The PDK used here is ASAP7 with modified .lib files: the timing, capacitance and power values were changed, while the .lef, .gds and wire RC files are unchanged. All results below are for the modified .lib, and differ from what the original PDK gives.

<file path="src/rtl/rs_cmd_debouncer.sv">
// Set/reset request conditioner for the RS trigger: per-channel 2-FF sync and
// debounce, then a small FSM that issues mutually exclusive, spaced S/R pulses.

module rs_deb_chan #(
    parameter int DEBOUNCE_CYCLES = 4
) (
    input  logic clk,
    input  logic rst,
    input  logic btn_i,
    output logic req_o
);
    localparam int CW = $clog2(DEBOUNCE_CYCLES);

    logic          sync1_q, sync2_q;
    logic          deb_q, deb_d;
    logic [CW-1:0] cnt_q, cnt_d;

    // Counter tracks consecutive cycles the synced level disagrees with deb_q.
    always_comb begin
        cnt_d = cnt_q;
        deb_d = deb_q;
        req_o = 1'b0;
        if (sync2_q == deb_q) begin
            cnt_d = '0;
        end else if (cnt_q == CW'(DEBOUNCE_CYCLES - 1)) begin
            cnt_d = '0;
            deb_d = ~deb_q;
            req_o = ~deb_q;
        end else begin
            cnt_d = cnt_q + 1'b1;
        end
    end

    always_ff @(posedge clk) begin
        if (rst) begin
            sync1_q <= 1'b0;
            sync2_q <= 1'b0;
            deb_q   <= 1'b0;
            cnt_q   <= '0;
        end else begin
            sync1_q <= btn_i;
            sync2_q <= sync1_q;
            deb_q   <= deb_d;
            cnt_q   <= cnt_d;
        end
    end
endmodule

module rs_cmd_debouncer #(
    parameter int DEBOUNCE_CYCLES = 4,
    parameter int PULSE_LEN       = 1,
    parameter int HOLDOFF         = 2
) (
    input  logic clk,
    input  logic rst,
    input  logic btn_s,
    input  logic btn_r,
    output logic s,
    output logic r,
    output logic busy,
    output logic conflict
);
    localparam int TMAX = (PULSE_LEN > HOLDOFF) ? PULSE_LEN : HOLDOFF;
    localparam int TW   = (TMAX > 1) ? $clog2(TMAX) : 1;

    typedef enum logic [1:0] {IDLE, PULSE_S, PULSE_R, HOLD} state_t;

    state_t        state_q, state_d;
    logic [TW-1:0] tmr_q, tmr_d;
    logic [1:0]    btn_raw, req, pend_q, pend_d, pend_clr;
    logic          s_q, r_q, busy_q, conflict_q, conflict_d;

    // Channel 0 is set, channel 1 is reset.
    assign btn_raw = {btn_r, btn_s};

    rs_deb_chan #(.DEBOUNCE_CYCLES(DEBOUNCE_CYCLES)) u_chan [1:0] (
        .clk   (clk),
        .rst   (rst),
        .btn_i (btn_raw),
        .req_o (req)
    );

    always_comb begin
        state_d    = state_q;
        tmr_d      = tmr_q;
        pend_clr   = 2'b00;
        conflict_d = 1'b0;
        case (state_q)
            IDLE: begin
                tmr_d = '0;
                if (pend_q == 2'b11) begin
                    conflict_d = 1'b1;
                    pend_clr   = 2'b11;
                end else if (pend_q[0]) begin
                    state_d  = PULSE_S;
                    pend_clr = 2'b01;
                end else if (pend_q[1]) begin
                    state_d  = PULSE_R;
                    pend_clr = 2'b10;
                end
            end
            PULSE_S, PULSE_R: begin
                if (tmr_q == TW'(PULSE_LEN - 1)) begin
                    tmr_d   = '0;
                    state_d = (HOLDOFF == 0) ? IDLE : HOLD;
                end else begin
                    tmr_d = tmr_q + 1'b1;
                end
            end
            HOLD: begin
                if (tmr_q == TW'(HOLDOFF - 1)) begin
                    tmr_d   = '0;
                    state_d = IDLE;
                end else begin
                    tmr_d = tmr_q + 1'b1;
                end
            end
            default: begin
                state_d = IDLE;
                tmr_d   = '0;
            end
        endcase
        // A fresh request wins over a same-cycle consume so it is never dropped.
        pend_d = (pend_q & ~pend_clr) | req;
    end

    always_ff @(posedge clk) begin
        if (rst) begin
            state_q    <= IDLE;
            tmr_q      <= '0;
            pend_q     <= 2'b00;
            s_q        <= 1'b0;
            r_q        <= 1'b0;
            busy_q     <= 1'b0;
            conflict_q <= 1'b0;
        end else begin
            state_q    <= state_d;
            tmr_q      <= tmr_d;
            pend_q     <= pend_d;
            s_q        <= (state_d == PULSE_S);
            r_q        <= (state_d == PULSE_R);
            busy_q     <= (state_d != IDLE);
            conflict_q <= conflict_d;
        end
    end

    assign s        = s_q;
    assign r        = r_q;
    assign busy     = busy_q;
    assign conflict = conflict_q;
endmodule

</file>
<file path="config.mk">
export PLATFORM = asap7
export DESIGN_NAME = rs_cmd_debouncer
export DESIGN_NICKNAME = d
export VERILOG_FILES = /design/src/rtl/rs_cmd_debouncer.sv
export SDC_FILE = /design/constraint.sdc
export NUM_CORES = 1
export LEC_CHECK = 0
export ABC_AREA = 1
export BUFFER_PORTS_ARGS = -buffer_cell BUFx2_ASAP7_75t_R
export CAP_MARGIN = 20
export CORE_MARGIN = 1
export CORE_UTILIZATION = 55
export CORNER = TC
export CTS_BUF_LIST = BUFx4_ASAP7_75t_R
export DETAILED_ROUTE_END_ITERATION = 16
export GPL_TIMING_DRIVEN = 0
export PLACE_DENSITY = 0.76
export SKIP_LAST_GASP = 1
export SLEW_MARGIN = 20
export SYNTH_ARGS = -nofsm -noshare
export SYNTH_HDL_FRONTEND = slang
export SYNTH_SLANG_ARGS = --single-unit
export TC_NLDM_LIB_FILES = /design/modified/asap7sc7p5t_AO_RVT_TT_nldm_211120.lib /design/modified/asap7sc7p5t_INVBUF_RVT_TT_nldm_220122.lib /design/modified/asap7sc7p5t_OA_RVT_TT_nldm_211120.lib /design/modified/asap7sc7p5t_SIMPLE_RVT_TT_nldm_211120.lib /design/modified/asap7sc7p5t_SEQ_RVT_TT_nldm_220123.lib
</file>
<file path="constraint.sdc">
# times in ps, capacitances in fF
create_clock -name clk -period 480 [get_ports clk]
set_input_delay 96 -clock clk [delete_from_list [all_inputs] [get_ports clk]]
set_output_delay 96 -clock clk [all_outputs]
set_load 5 [all_outputs]
</file>
<file path="asap7_excerpts/config.mk">
# Some lines of asap7/config.mk
# The design's config.mk overrides what is set with ?=.
export DONT_USE_CELLS          = *x1p*_ASAP7* *xp*_ASAP7*
export DONT_USE_CELLS          += SDF* ICG*
export IO_PLACER_H             ?= M4
export IO_PLACER_V             ?= M5
export MIN_ROUTING_LAYER       ?= M2
export MIN_CLK_ROUTING_LAYER   ?= M4
export MAX_ROUTING_LAYER       ?= M7
</file>
<file path="asap7_excerpts/tech.lef">
# Some lines of asap7/lef/asap7_tech_1x_201209.lef
LAYER M1
  TYPE ROUTING ;
  DIRECTION VERTICAL ;
  PITCH 0.036 ;
  WIDTH 0.018 ;
END M1
LAYER M2
  TYPE ROUTING ;
  DIRECTION HORIZONTAL ;
  WIDTH 0.018 ;
  PITCH 0.045 0.036 ;
END M2
LAYER M3
  TYPE ROUTING ;
  DIRECTION VERTICAL ;
  PITCH 0.036 ;
  WIDTH 0.018 ;
END M3
LAYER M4
  TYPE ROUTING ;
  DIRECTION HORIZONTAL ;
  PITCH 0.048 ;
  WIDTH 0.024 ;
END M4
LAYER M5
  TYPE ROUTING ;
  DIRECTION VERTICAL ;
  PITCH 0.048 ;
  WIDTH 0.024 ;
END M5
LAYER M6
  TYPE ROUTING ;
  DIRECTION HORIZONTAL ;
  PITCH 0.064 ;
  WIDTH 0.032 ;
END M6
LAYER M7
  TYPE ROUTING ;
  DIRECTION VERTICAL ;
  PITCH 0.064 ;
  WIDTH 0.032 ;
  TYPE ROUTING ;
  DIRECTION VERTICAL ;
END M7
# Some lines of asap7/lef/asap7sc7p5t_28_R_1x_220121a.lef
SITE asap7sc7p5t
  CLASS CORE ;
  SIZE 0.054 BY 0.270 ;
END asap7sc7p5t
</file>
<file path="asap7_excerpts/setRC.tcl">
# Some lines of asap7/setRC.tcl
# kohm/um and fF/um, for estimates until the routed wires are extracted.
set_layer_rc -layer M2 -resistance 4.62311E-02 -capacitance 1.84542E-01
set_layer_rc -layer M3 -resistance 3.63251E-02 -capacitance 1.53955E-01
set_layer_rc -layer M4 -resistance 2.03083E-02 -capacitance 1.89434E-01
set_layer_rc -layer M5 -resistance 1.93005E-02 -capacitance 1.71593E-01
set_layer_rc -layer M6 -resistance 1.18619E-02 -capacitance 1.76146E-01
set_layer_rc -layer M7 -resistance 1.25311E-02 -capacitance 1.47030E-01
set_wire_rc -signal -resistance 3.23151E-02 -capacitance 1.73323E-01
set_wire_rc -clock -resistance 5.13971E-02 -capacitance 1.44549E-01
</file>
<file path="asap7_excerpts/modified/cells.lib">
/* modified .lib (not the original values) */
/* An excerpt, not the whole library; the values are the modified ones that the flow read. It holds,
   for a selection of cell families, the type with the most total area after synthesis. Some cells
   of the worst setup path after layout are included. Some of that path's arcs have their delay
   table, with only the index points near the path's slews and loads. Further tables are examples,
   with their first few index points only. All files have the units and conditions of the first.
   Everything else is left out. */
/* /design/modified/asap7sc7p5t_AO_RVT_TT_nldm_211120.lib (modified) */
library (asap7sc7p5t_AO_RVT_TT_nldm_211120) {
  delay_model : table_lookup;
  capacitive_load_unit (1,ff);
  leakage_power_unit : "1pW";
  time_unit : "1ps";
  voltage_unit : "1V";
  input_threshold_pct_fall : 50;
  input_threshold_pct_rise : 50;
  nom_voltage : 0.7;
  output_threshold_pct_fall : 50;
  output_threshold_pct_rise : 50;
  slew_lower_threshold_pct_fall : 10;
  slew_lower_threshold_pct_rise : 10;
  slew_upper_threshold_pct_fall : 90;
  slew_upper_threshold_pct_rise : 90;
  lu_table_template (delay_template_7x7_x1) {
    variable_1 : input_net_transition;
    variable_2 : total_output_net_capacitance;
  }
  cell (AOI21x1_ASAP7_75t_R) {
    area : 0.11664;
    leakage_power () {
      value : 72.3666;
    }
    pin (Y) {
      direction : output;
      function : "(!A1 * !B) + (!A2 * !B)";
      timing () {
        related_pin : "A1";
        timing_sense : negative_unate;
        timing_type : combinational;
        cell_rise (delay_template_7x7_x1) {
          index_1 ("5, 10");
          index_2 ("0.36, 0.72, 1.44");
          values ( \
            "7.31935, 8.68816, 11.3183", \
            "8.43658, 9.7924, 12.4383" \
          );
        }
      }
    }
    pin (A1) {
      direction : input;
      capacitance : 1.47965;
    }
    pin (A2) {
      direction : input;
      capacitance : 1.28117;
    }
    pin (B) {
      direction : input;
      capacitance : 1.50871;
    }
  }
}
/* /design/modified/asap7sc7p5t_INVBUF_RVT_TT_nldm_220122.lib (modified) */
library (asap7sc7p5t_INVBUF_RVT_TT_nldm_211120) {
  lu_table_template (delay_template_7x7_x1) {
    variable_1 : input_net_transition;
    variable_2 : total_output_net_capacitance;
  }
  cell (BUFx2_ASAP7_75t_R) {
    area : 0.0729;
    pin (Y) {
      direction : output;
      function : "A";
      timing () {
        related_pin : "A";
        timing_sense : positive_unate;
        timing_type : combinational;
        cell_rise (delay_template_7x7_x1) {
          index_1 ("10, 20, 40");
          index_2 ("1.44, 2.88, 5.76");
          values ( \
            "26.3241, 30.8904, 39.4495", \
            "30.8687, 35.4658, 43.8338", \
            "38.4044, 43.1456, 51.6008" \
          );
        }
      }
    }
    pin (A) {
      direction : input;
      capacitance : 0.625106;
    }
  }
  cell (BUFx6f_ASAP7_75t_R) {
    area : 0.1458;
    leakage_power () {
      value : 290.583;
    }
    pin (Y) {
      direction : output;
      function : "A";
    }
    pin (A) {
      direction : input;
      capacitance : 1.40736;
    }
  }
  cell (INVx1_ASAP7_75t_R) {
    area : 0.04374;
    leakage_power () {
      value : 24.0446;
    }
    pin (Y) {
      direction : output;
      function : "!A";
      timing () {
        related_pin : "A";
        timing_sense : negative_unate;
        timing_type : combinational;
        cell_rise (delay_template_7x7_x1) {
          index_1 ("20, 40");
          index_2 ("0.72, 1.44");
          values ( \
            "14.9552, 19.6965", \
            "20.24, 26.7012" \
          );
        }
      }
    }
    pin (A) {
      direction : input;
      capacitance : 0.570334;
    }
  }
}
/* /design/modified/asap7sc7p5t_OA_RVT_TT_nldm_211120.lib (modified) */
library (asap7sc7p5t_OA_RVT_TT_nldm_211120) {
  lu_table_template (delay_template_7x7_x1) {
    variable_1 : input_net_transition;
    variable_2 : total_output_net_capacitance;
  }
  cell (OAI21x1_ASAP7_75t_R) {
    area : 0.11664;
    leakage_power () {
      value : 130.279;
    }
    pin (Y) {
      direction : output;
      function : "(!A1 * !A2) + (!B)";
      timing () {
        related_pin : "A1";
        timing_sense : negative_unate;
        timing_type : combinational;
        cell_rise (delay_template_7x7_x1) {
          index_1 ("5, 10, 20");
          index_2 ("0.72, 1.44, 2.88");
          values ( \
            "10.6415, 13.5768, 19.4023", \
            "12.2041, 15.1688, 21.0311", \
            "15.4451, 18.5637, 24.4463" \
          );
        }
      }
    }
    pin (A1) {
      direction : input;
      capacitance : 1.19027;
    }
    pin (A2) {
      direction : input;
      capacitance : 1.01917;
    }
    pin (B) {
      direction : input;
      capacitance : 1.33824;
    }
  }
}
/* /design/modified/asap7sc7p5t_SIMPLE_RVT_TT_nldm_211120.lib (modified) */
library (asap7sc7p5t_SIMPLE_RVT_TT_nldm_211120) {
  lu_table_template (delay_template_7x7_x1) {
    variable_1 : input_net_transition;
    variable_2 : total_output_net_capacitance;
  }
  power_lut_template (power_template_7x7_x1) {
    variable_1 : input_transition_time;
    variable_2 : total_output_net_capacitance;
  }
  cell (AND3x1_ASAP7_75t_R) {
    area : 0.08748;
    leakage_power () {
      value : 56.4256;
    }
    pin (Y) {
      direction : output;
      function : "(A * B * C)";
      timing () {
        related_pin : "A";
        timing_sense : positive_unate;
        timing_type : combinational;
        cell_rise (delay_template_7x7_x1) {
          index_1 ("5, 10");
          index_2 ("0.72, 1.44");
          values ( \
            "25.1887, 29.5384", \
            "26.6789, 31.083" \
          );
        }
      }
    }
    pin (A) {
      direction : input;
      capacitance : 0.719501;
    }
    pin (B) {
      direction : input;
      capacitance : 0.674678;
    }
    pin (C) {
      direction : input;
      capacitance : 0.673794;
    }
  }
  cell (NAND2x2_ASAP7_75t_R) {
    area : 0.1458;
    leakage_power () {
      value : 98.5343;
    }
    pin (Y) {
      direction : output;
      function : "(!A) + (!B)";
      timing () {
        related_pin : "A";
        timing_sense : negative_unate;
        timing_type : combinational;
        cell_rise (delay_template_7x7_x1) {
          index_1 ("5, 10, 20");
          index_2 ("1.44, 2.88, 5.76");
          values ( \
            "12.3696, 16.0129, 22.8714", \
            "14.4018, 17.9954, 25.068", \
            "18.7753, 22.428, 29.4431" \
          );
        }
      }
    }
    pin (A) {
      direction : input;
      capacitance : 2.47944;
    }
    pin (B) {
      direction : input;
      capacitance : 2.63098;
    }
  }
  cell (NOR2x1_ASAP7_75t_R) {
    area : 0.08748;
    leakage_power () {
      value : 57.444;
    }
    pin (Y) {
      direction : output;
      function : "(!A * !B)";
      timing () {
        related_pin : "A";
        timing_sense : negative_unate;
        timing_type : combinational;
        cell_rise (delay_template_7x7_x1) {
          index_1 ("5, 10");
          index_2 ("0.72, 1.44");
          values ( \
            "12.2499, 15.953", \
            "14.2345, 17.9669" \
          );
        }
      }
      internal_power () {
        related_pin : "B";
        rise_power (power_template_7x7_x1) {
          index_1 ("5, 10");
          index_2 ("0.72, 1.44");
          values ( \
            "0.271416, 0.276736", \
            "0.262811, 0.270996" \
          );
        }
      }
    }
    pin (A) {
      direction : input;
      capacitance : 1.30177;
    }
    pin (B) {
      direction : input;
      capacitance : 1.32233;
    }
  }
  cell (OR4x1_ASAP7_75t_R) {
    area : 0.10206;
    leakage_power () {
      value : 57.7375;
    }
    pin (Y) {
      direction : output;
      function : "(A) + (B) + (C) + (D)";
      timing () {
        related_pin : "A";
        timing_sense : positive_unate;
        timing_type : combinational;
        cell_rise (delay_template_7x7_x1) {
          index_1 ("5, 10");
          index_2 ("0.72, 1.44, 2.88");
          values ( \
            "14.3063, 17.5559, 23.7283", \
            "16.1029, 19.3372, 25.5153" \
          );
        }
      }
    }
    pin (A) {
      direction : input;
      capacitance : 0.685601;
    }
    pin (B) {
      direction : input;
      capacitance : 0.634633;
    }
    pin (C) {
      direction : input;
      capacitance : 0.629944;
    }
    pin (D) {
      direction : input;
      capacitance : 0.652317;
    }
  }
  cell (XOR2x2_ASAP7_75t_R) {
    area : 0.16038;
    leakage_power () {
      value : 165.114;
    }
    pin (Y) {
      direction : output;
      function : "(A * !B) + (!A * B)";
      timing () {
        related_pin : "A";
        timing_sense : positive_unate;
        timing_type : combinational;
        when : "!B";
        cell_rise (delay_template_7x7_x1) {
          index_1 ("5, 10, 20");
          index_2 ("1.44, 2.88, 5.76");
          values ( \
            "26.205, 30.6492, 38.2659", \
            "27.5773, 32.0185, 39.635", \
            "30.1218, 34.5423, 42.1323" \
          );
        }
      }
      internal_power () {
        related_pin : "B";
        when : "!A";
        rise_power (power_template_7x7_x1) {
          index_1 ("5, 10");
          index_2 ("1.44, 2.88, 5.76");
          values ( \
            "0.136661, 0.140935, 0.146398", \
            "0.134727, 0.139236, 0.144776" \
          );
        }
      }
    }
    pin (A) {
      direction : input;
      capacitance : 0.985296;
    }
    pin (B) {
      direction : input;
      capacitance : 1.04007;
    }
  }
}
/* /design/modified/asap7sc7p5t_SEQ_RVT_TT_nldm_220123.lib (modified) */
library (asap7sc7p5t_SEQ_RVT_TT_nldm_220123) {
  lu_table_template (delay_template_7x7) {
    variable_1 : input_net_transition;
    variable_2 : total_output_net_capacitance;
  }
  power_lut_template (passive_power_template_7x1) {
    variable_1 : input_transition_time;
  }
  cell (DFFHQNx1_ASAP7_75t_R) {
    area : 0.2916;
    leakage_power () {
      value : 101.084;
    }
    pin (QN) {
      direction : output;
      function : "IQN";
      timing () {
        related_pin : "CLK";
        timing_sense : non_unate;
        timing_type : rising_edge;
        cell_fall (delay_template_7x7) {
          index_1 ("20, 40");
          index_2 ("0.72, 1.44, 2.88");
          values ( \
            "60.9921, 67.3237, 77.3847", \
            "67.8136, 74.1354, 84.1943" \
          );
        }
      }
    }
    pin (CLK) {
      direction : input;
      capacitance : 0.560188;
      internal_power () {
        when : "(!D * !QN)";
        fall_power (passive_power_template_7x1) {
          index_1 ("5, 10");
          values ( \
            "0.401686, 0.399284" \
          );
        }
      }
    }
    pin (D) {
      direction : input;
      capacitance : 0.65941;
    }
    ff (IQN,IQNN) {
      clocked_on : "CLK";
      next_state : "!D";
    }
  }
}
</file>
# results with the modified .lib
### The excerpt's cells in the synthesized netlist

Instances and area:

| cell type | number | total area (µm²) |
|---|---|---|
| DFFHQNx1 | 19 | 5.540 |
| NOR2x1 | 8 | 0.700 |
| XOR2x2 | 4 | 0.642 |
| AOI21x1 | 4 | 0.467 |
| OAI21x1 | 4 | 0.467 |
| AND3x1 | 5 | 0.437 |
| NAND2x2 | 2 | 0.292 |
| INVx1 | 6 | 0.262 |
| BUFx6f | 1 | 0.146 |
| OR4x1 | 1 | 0.102 |
| types not in the excerpt (11) | 19 | 1.910 |
| all cells | 73 | 10.964 |

### Worst setup path after layout, arc by arc

Extracted parasitics: loads include the wires, and delays are computed at the effective capacitance, not at the whole load.

| launch | value |
|---|---|
| path type | register to output |
| clock arrival at the launching flip-flop | 74.5 ps |

Arcs:

| cell type | arc | transitions | wire delay to the input (ps) | slew at the input (ps) | fanout | load capacitance (fF) | cell delay (ps) | output arrival (ps) |
|---|---|---|---|---|---|---|---|---|
| DFFHQNx1 | CLK -> QN | rise -> fall | 0.0 | 32.7 | 1 | 0.65 | 64.7 | 139.2 |
| INVx1 | A -> Y | fall -> rise | 0.1 | 21.5 | 1 | 0.68 | 15.1 | 154.3 |
| BUFx2 | A -> Y | rise -> rise | 0.1 | 16.0 | 1 | 5.13 | 40.0 | 194.4 |

| at the end point | value |
|---|---|
| arrival time | 194.7 ps |
| data required time | 384.0 ps |
| slack | 189.3 ps |

# results with the modified .lib
==> flow_metrics.env <==
export IMPL_status="finished clean"
export IMPL_synth_top_area_share_pct=50.5
export IMPL_final_nets=89
export IMPL_synth_top_cell_by_area="DFFHQNx1"
export IMPL_n_fill_cell=103
export IMPL_dieHeight_um=6.46
export IMPL_yosys_warnings=1
export IMPL_m4WireLength_um=10
export IMPL_slew_violations=0
export IMPL_r2r_start="pend_q[0]$_SDFF_PP0_"
export IMPL_synthCells=73
export IMPL_maxCapViolations=0
export IMPL_grt_max_degree=12
export IMPL_regArea_um2=5.54
export IMPL_ant_nets=0
export IMPL_crit_chain="INVx1, BUFx2"
export IMPL_final_min_clock_period_ps=291
export IMPL_synth_seq_cells=19
export IMPL_gp_congestion=0.464
export IMPL_io_pins=8
export IMPL_tightest_slew_ps=79.1
export IMPL_holdCritPathClass="in -> reg"
export IMPL_fmax_mhz=3440
export IMPL_die_x_um=6.46
export IMPL_multiInputGateArea_um2=4.59
export IMPL_arrival_ps=195
export IMPL_rsz0062_at_grt="no"
export IMPL_r2r_setup_slack_ps=276
export IMPL_io_buffer_count=7
export IMPL_cp_slowest_cell="DFFHQNx1"
export IMPL_synth_cell_types=21
export IMPL_ys_seq_area_share_pct=50.5
export IMPL_routedWlPerCell_um=1.08
export IMPL_first_global_vias=589
export IMPL_final_core_util_pct=66.8
export IMPL_drt_iter0_markers=19
export IMPL_critical_path_peak_fanout=1
export IMPL_hold_viol=0
export IMPL_tns_ps=0
export IMPL_clkLatencyLatePin_ps=75
export IMPL_post_cts_resized=0
export IMPL_fin_skew_ps=3.19
export IMPL_grt_pass1_wl_um=229
export IMPL_avgSynthCellArea_um2=0.150
export IMPL_leakagePower_nw=5.90
export IMPL_cts_setup_buffers=0
export IMPL_worst_slack_ps=189
export IMPL_final_cells=116
export IMPL_clock_sink_count=19
export IMPL_max_stage_delay_ps=65
export IMPL_place_hpwl_um=98.6
export IMPL_clk_path_buf_depth=2
export IMPL_irDropWorstVdd_uv=1850
export IMPL_placed_cell_area_um2=12.4
export IMPL_grt_use_total_pct=4.21
export IMPL_fin_crit_sh_pct=60.6
export IMPL_setup_viol=0
export IMPL_start_util_pct=57.3
export IMPL_powerDensity_nw_per_um2=5810
export IMPL_required_ps=384
export IMPL_areaGrowthSynthToFinish_pct=16.6
export IMPL_endpoint="busy"
export IMPL_path_class="reg -> out"
export IMPL_via_per_inst=5.09
export IMPL_cts_inserted_buffers=3
export IMPL_reg2reg_depth=4
export IMPL_row_count=16
export IMPL_synth_area_top_cells="DFFHQNx1 51%, NOR2x1 6.4%, XOR2x2 5.9%"
export IMPL_synth_nets=77
export IMPL_netlist_area_um2=11.0
export IMPL_vias=590
export IMPL_first_pass_iters=2
export IMPL_path_clk_slew_ps=33
export IMPL_dp_cells=112
export IMPL_core_um2=19.1
export IMPL_wl_m2_um=50
export IMPL_drive_gt1_share_pct=35.7
export IMPL_drc=0
export IMPL_grt_overflow_total=0
export IMPL_p_total_uw=74.3
export IMPL_diodes=0
export IMPL_finalWirelength_um=125
export IMPL_maxSlewHeadroom_pct=75.3
export IMPL_h_tree_depth=1
export IMPL_crit_path_end_kind="output pin"
export IMPL_fin_area_um2=12.8
export IMPL_rr_endpoint="state_q[1]$_SDFF_PP0_"
export IMPL_crit_start="busy$_SDFF_PP0_"
export IMPL_wl_m3_um=63
export IMPL_crit_path_start_kind="flip-flop"
export IMPL_place_ws_ps=243
export IMPL_cts_root_buffer="BUFx4"
export IMPL_hold_slack_ps=41.7
export IMPL_die_area_um2=41.8
export IMPL_cts_tree="built"
export IMPL_holdBufCountCts=0
[registers in the layout, indices dropped and copies added (netlist names)]
name,cells
u_chan.cnt_q,4
pend_q,2
state_q,2
u_chan.deb_q,2
u_chan.sync1_q,2
u_chan.sync2_q,2
busy,1
conflict,1
r,1
s,1
tmr_q,1
[Yosys cell counts]
cell / number
AND2x2: 3
OR4x1: 1
INVx3: 3
AO32x1: 1
OA21x2: 1
NAND2x1: 1
NAND2x2: 2
INVx1: 6
AOI211x1: 2
AND4x1: 1
AO21x1: 2
BUFx6f: 1
AOI21x1: 4
INVx2: 2
XOR2x2: 4
INVx4: 1
DFFHQNx1: 19
NOR2x1: 8
AND3x1: 5
NOR2x2: 2
OAI21x1: 4
[logic make-up (layout without fill, tap and decap cells)]
logic type	count (synthesis)	in the layout	share of synthesized area, %
xor+xnor	4	4	5.85
compound gates	14	14	15.3
simple gates	23	23	20.7
buf+inv	13	24	7.58
flops	19	19	50.5
[critical path: cells and delay by family, from the launching register on]
kind | cells | cell delay, ps
flip-flops | 1 | 65
buffers and inverters | 2 | 55
[cell type report]
type	instances	share of cell area, %
multi-input combinational	41	35.9
sequential	19	43.3
clock inverter	1	0.570
tap	32	7.30
buffer	1	1.14
clock buffer	3	2.39
inverter	12	5.36
timing repair buffer	7	3.99
[per-layer routing]
layer	GRT usage [%]	up-vias	share of wire (%)
M6	0	0	0
M2	8.24	321	40
M1	-	254	-
M7	0	-	0
M4	2.30	3	8.0
M5	1.74	0	1.6
M3	8.42	12	50
[placed cells by master (no fill, tap or decap), drive strengths merged, types with 2 or more instances in the layout]
cell,n
NOR2,10
INV,13
AO21,2
OAI21,4
AND3,5
AOI211,2
AND2,3
NAND2,3
AOI21,4
XOR2,4
BUF,11
DFFHQN,19
[worst min path at each step]
stage | to | cells past startpoint | startpoint
finish | u_chan[0].sync1_q$_SDFF_PP0_ | 2 | btn_s
global route | u_chan[0].sync1_q$_SDFF_PP0_ | 2 | btn_s
CTS | u_chan[0].sync1_q$_SDFF_PP0_ | 2 | btn_s
detailed placement | u_chan[0].sync2_q$_SDFF_PP0_ | 1 | u_chan[0].sync1_q$_SDFF_PP0_
global placement | u_chan[0].sync2_q$_SDFF_PP0_ | 1 | u_chan[0].sync1_q$_SDFF_PP0_
floorplan | u_chan[0].sync2_q$_SDFF_PP0_ | 1 | u_chan[0].sync1_q$_SDFF_PP0_
[report_power, final]
group / switching [mW] / internal, mW
clock network: 0.0166 / 0.00924
logic: 0.00841 / 0.00386
registers: 0.00171 / 0.0344
(Power assumes the default switching activity.)
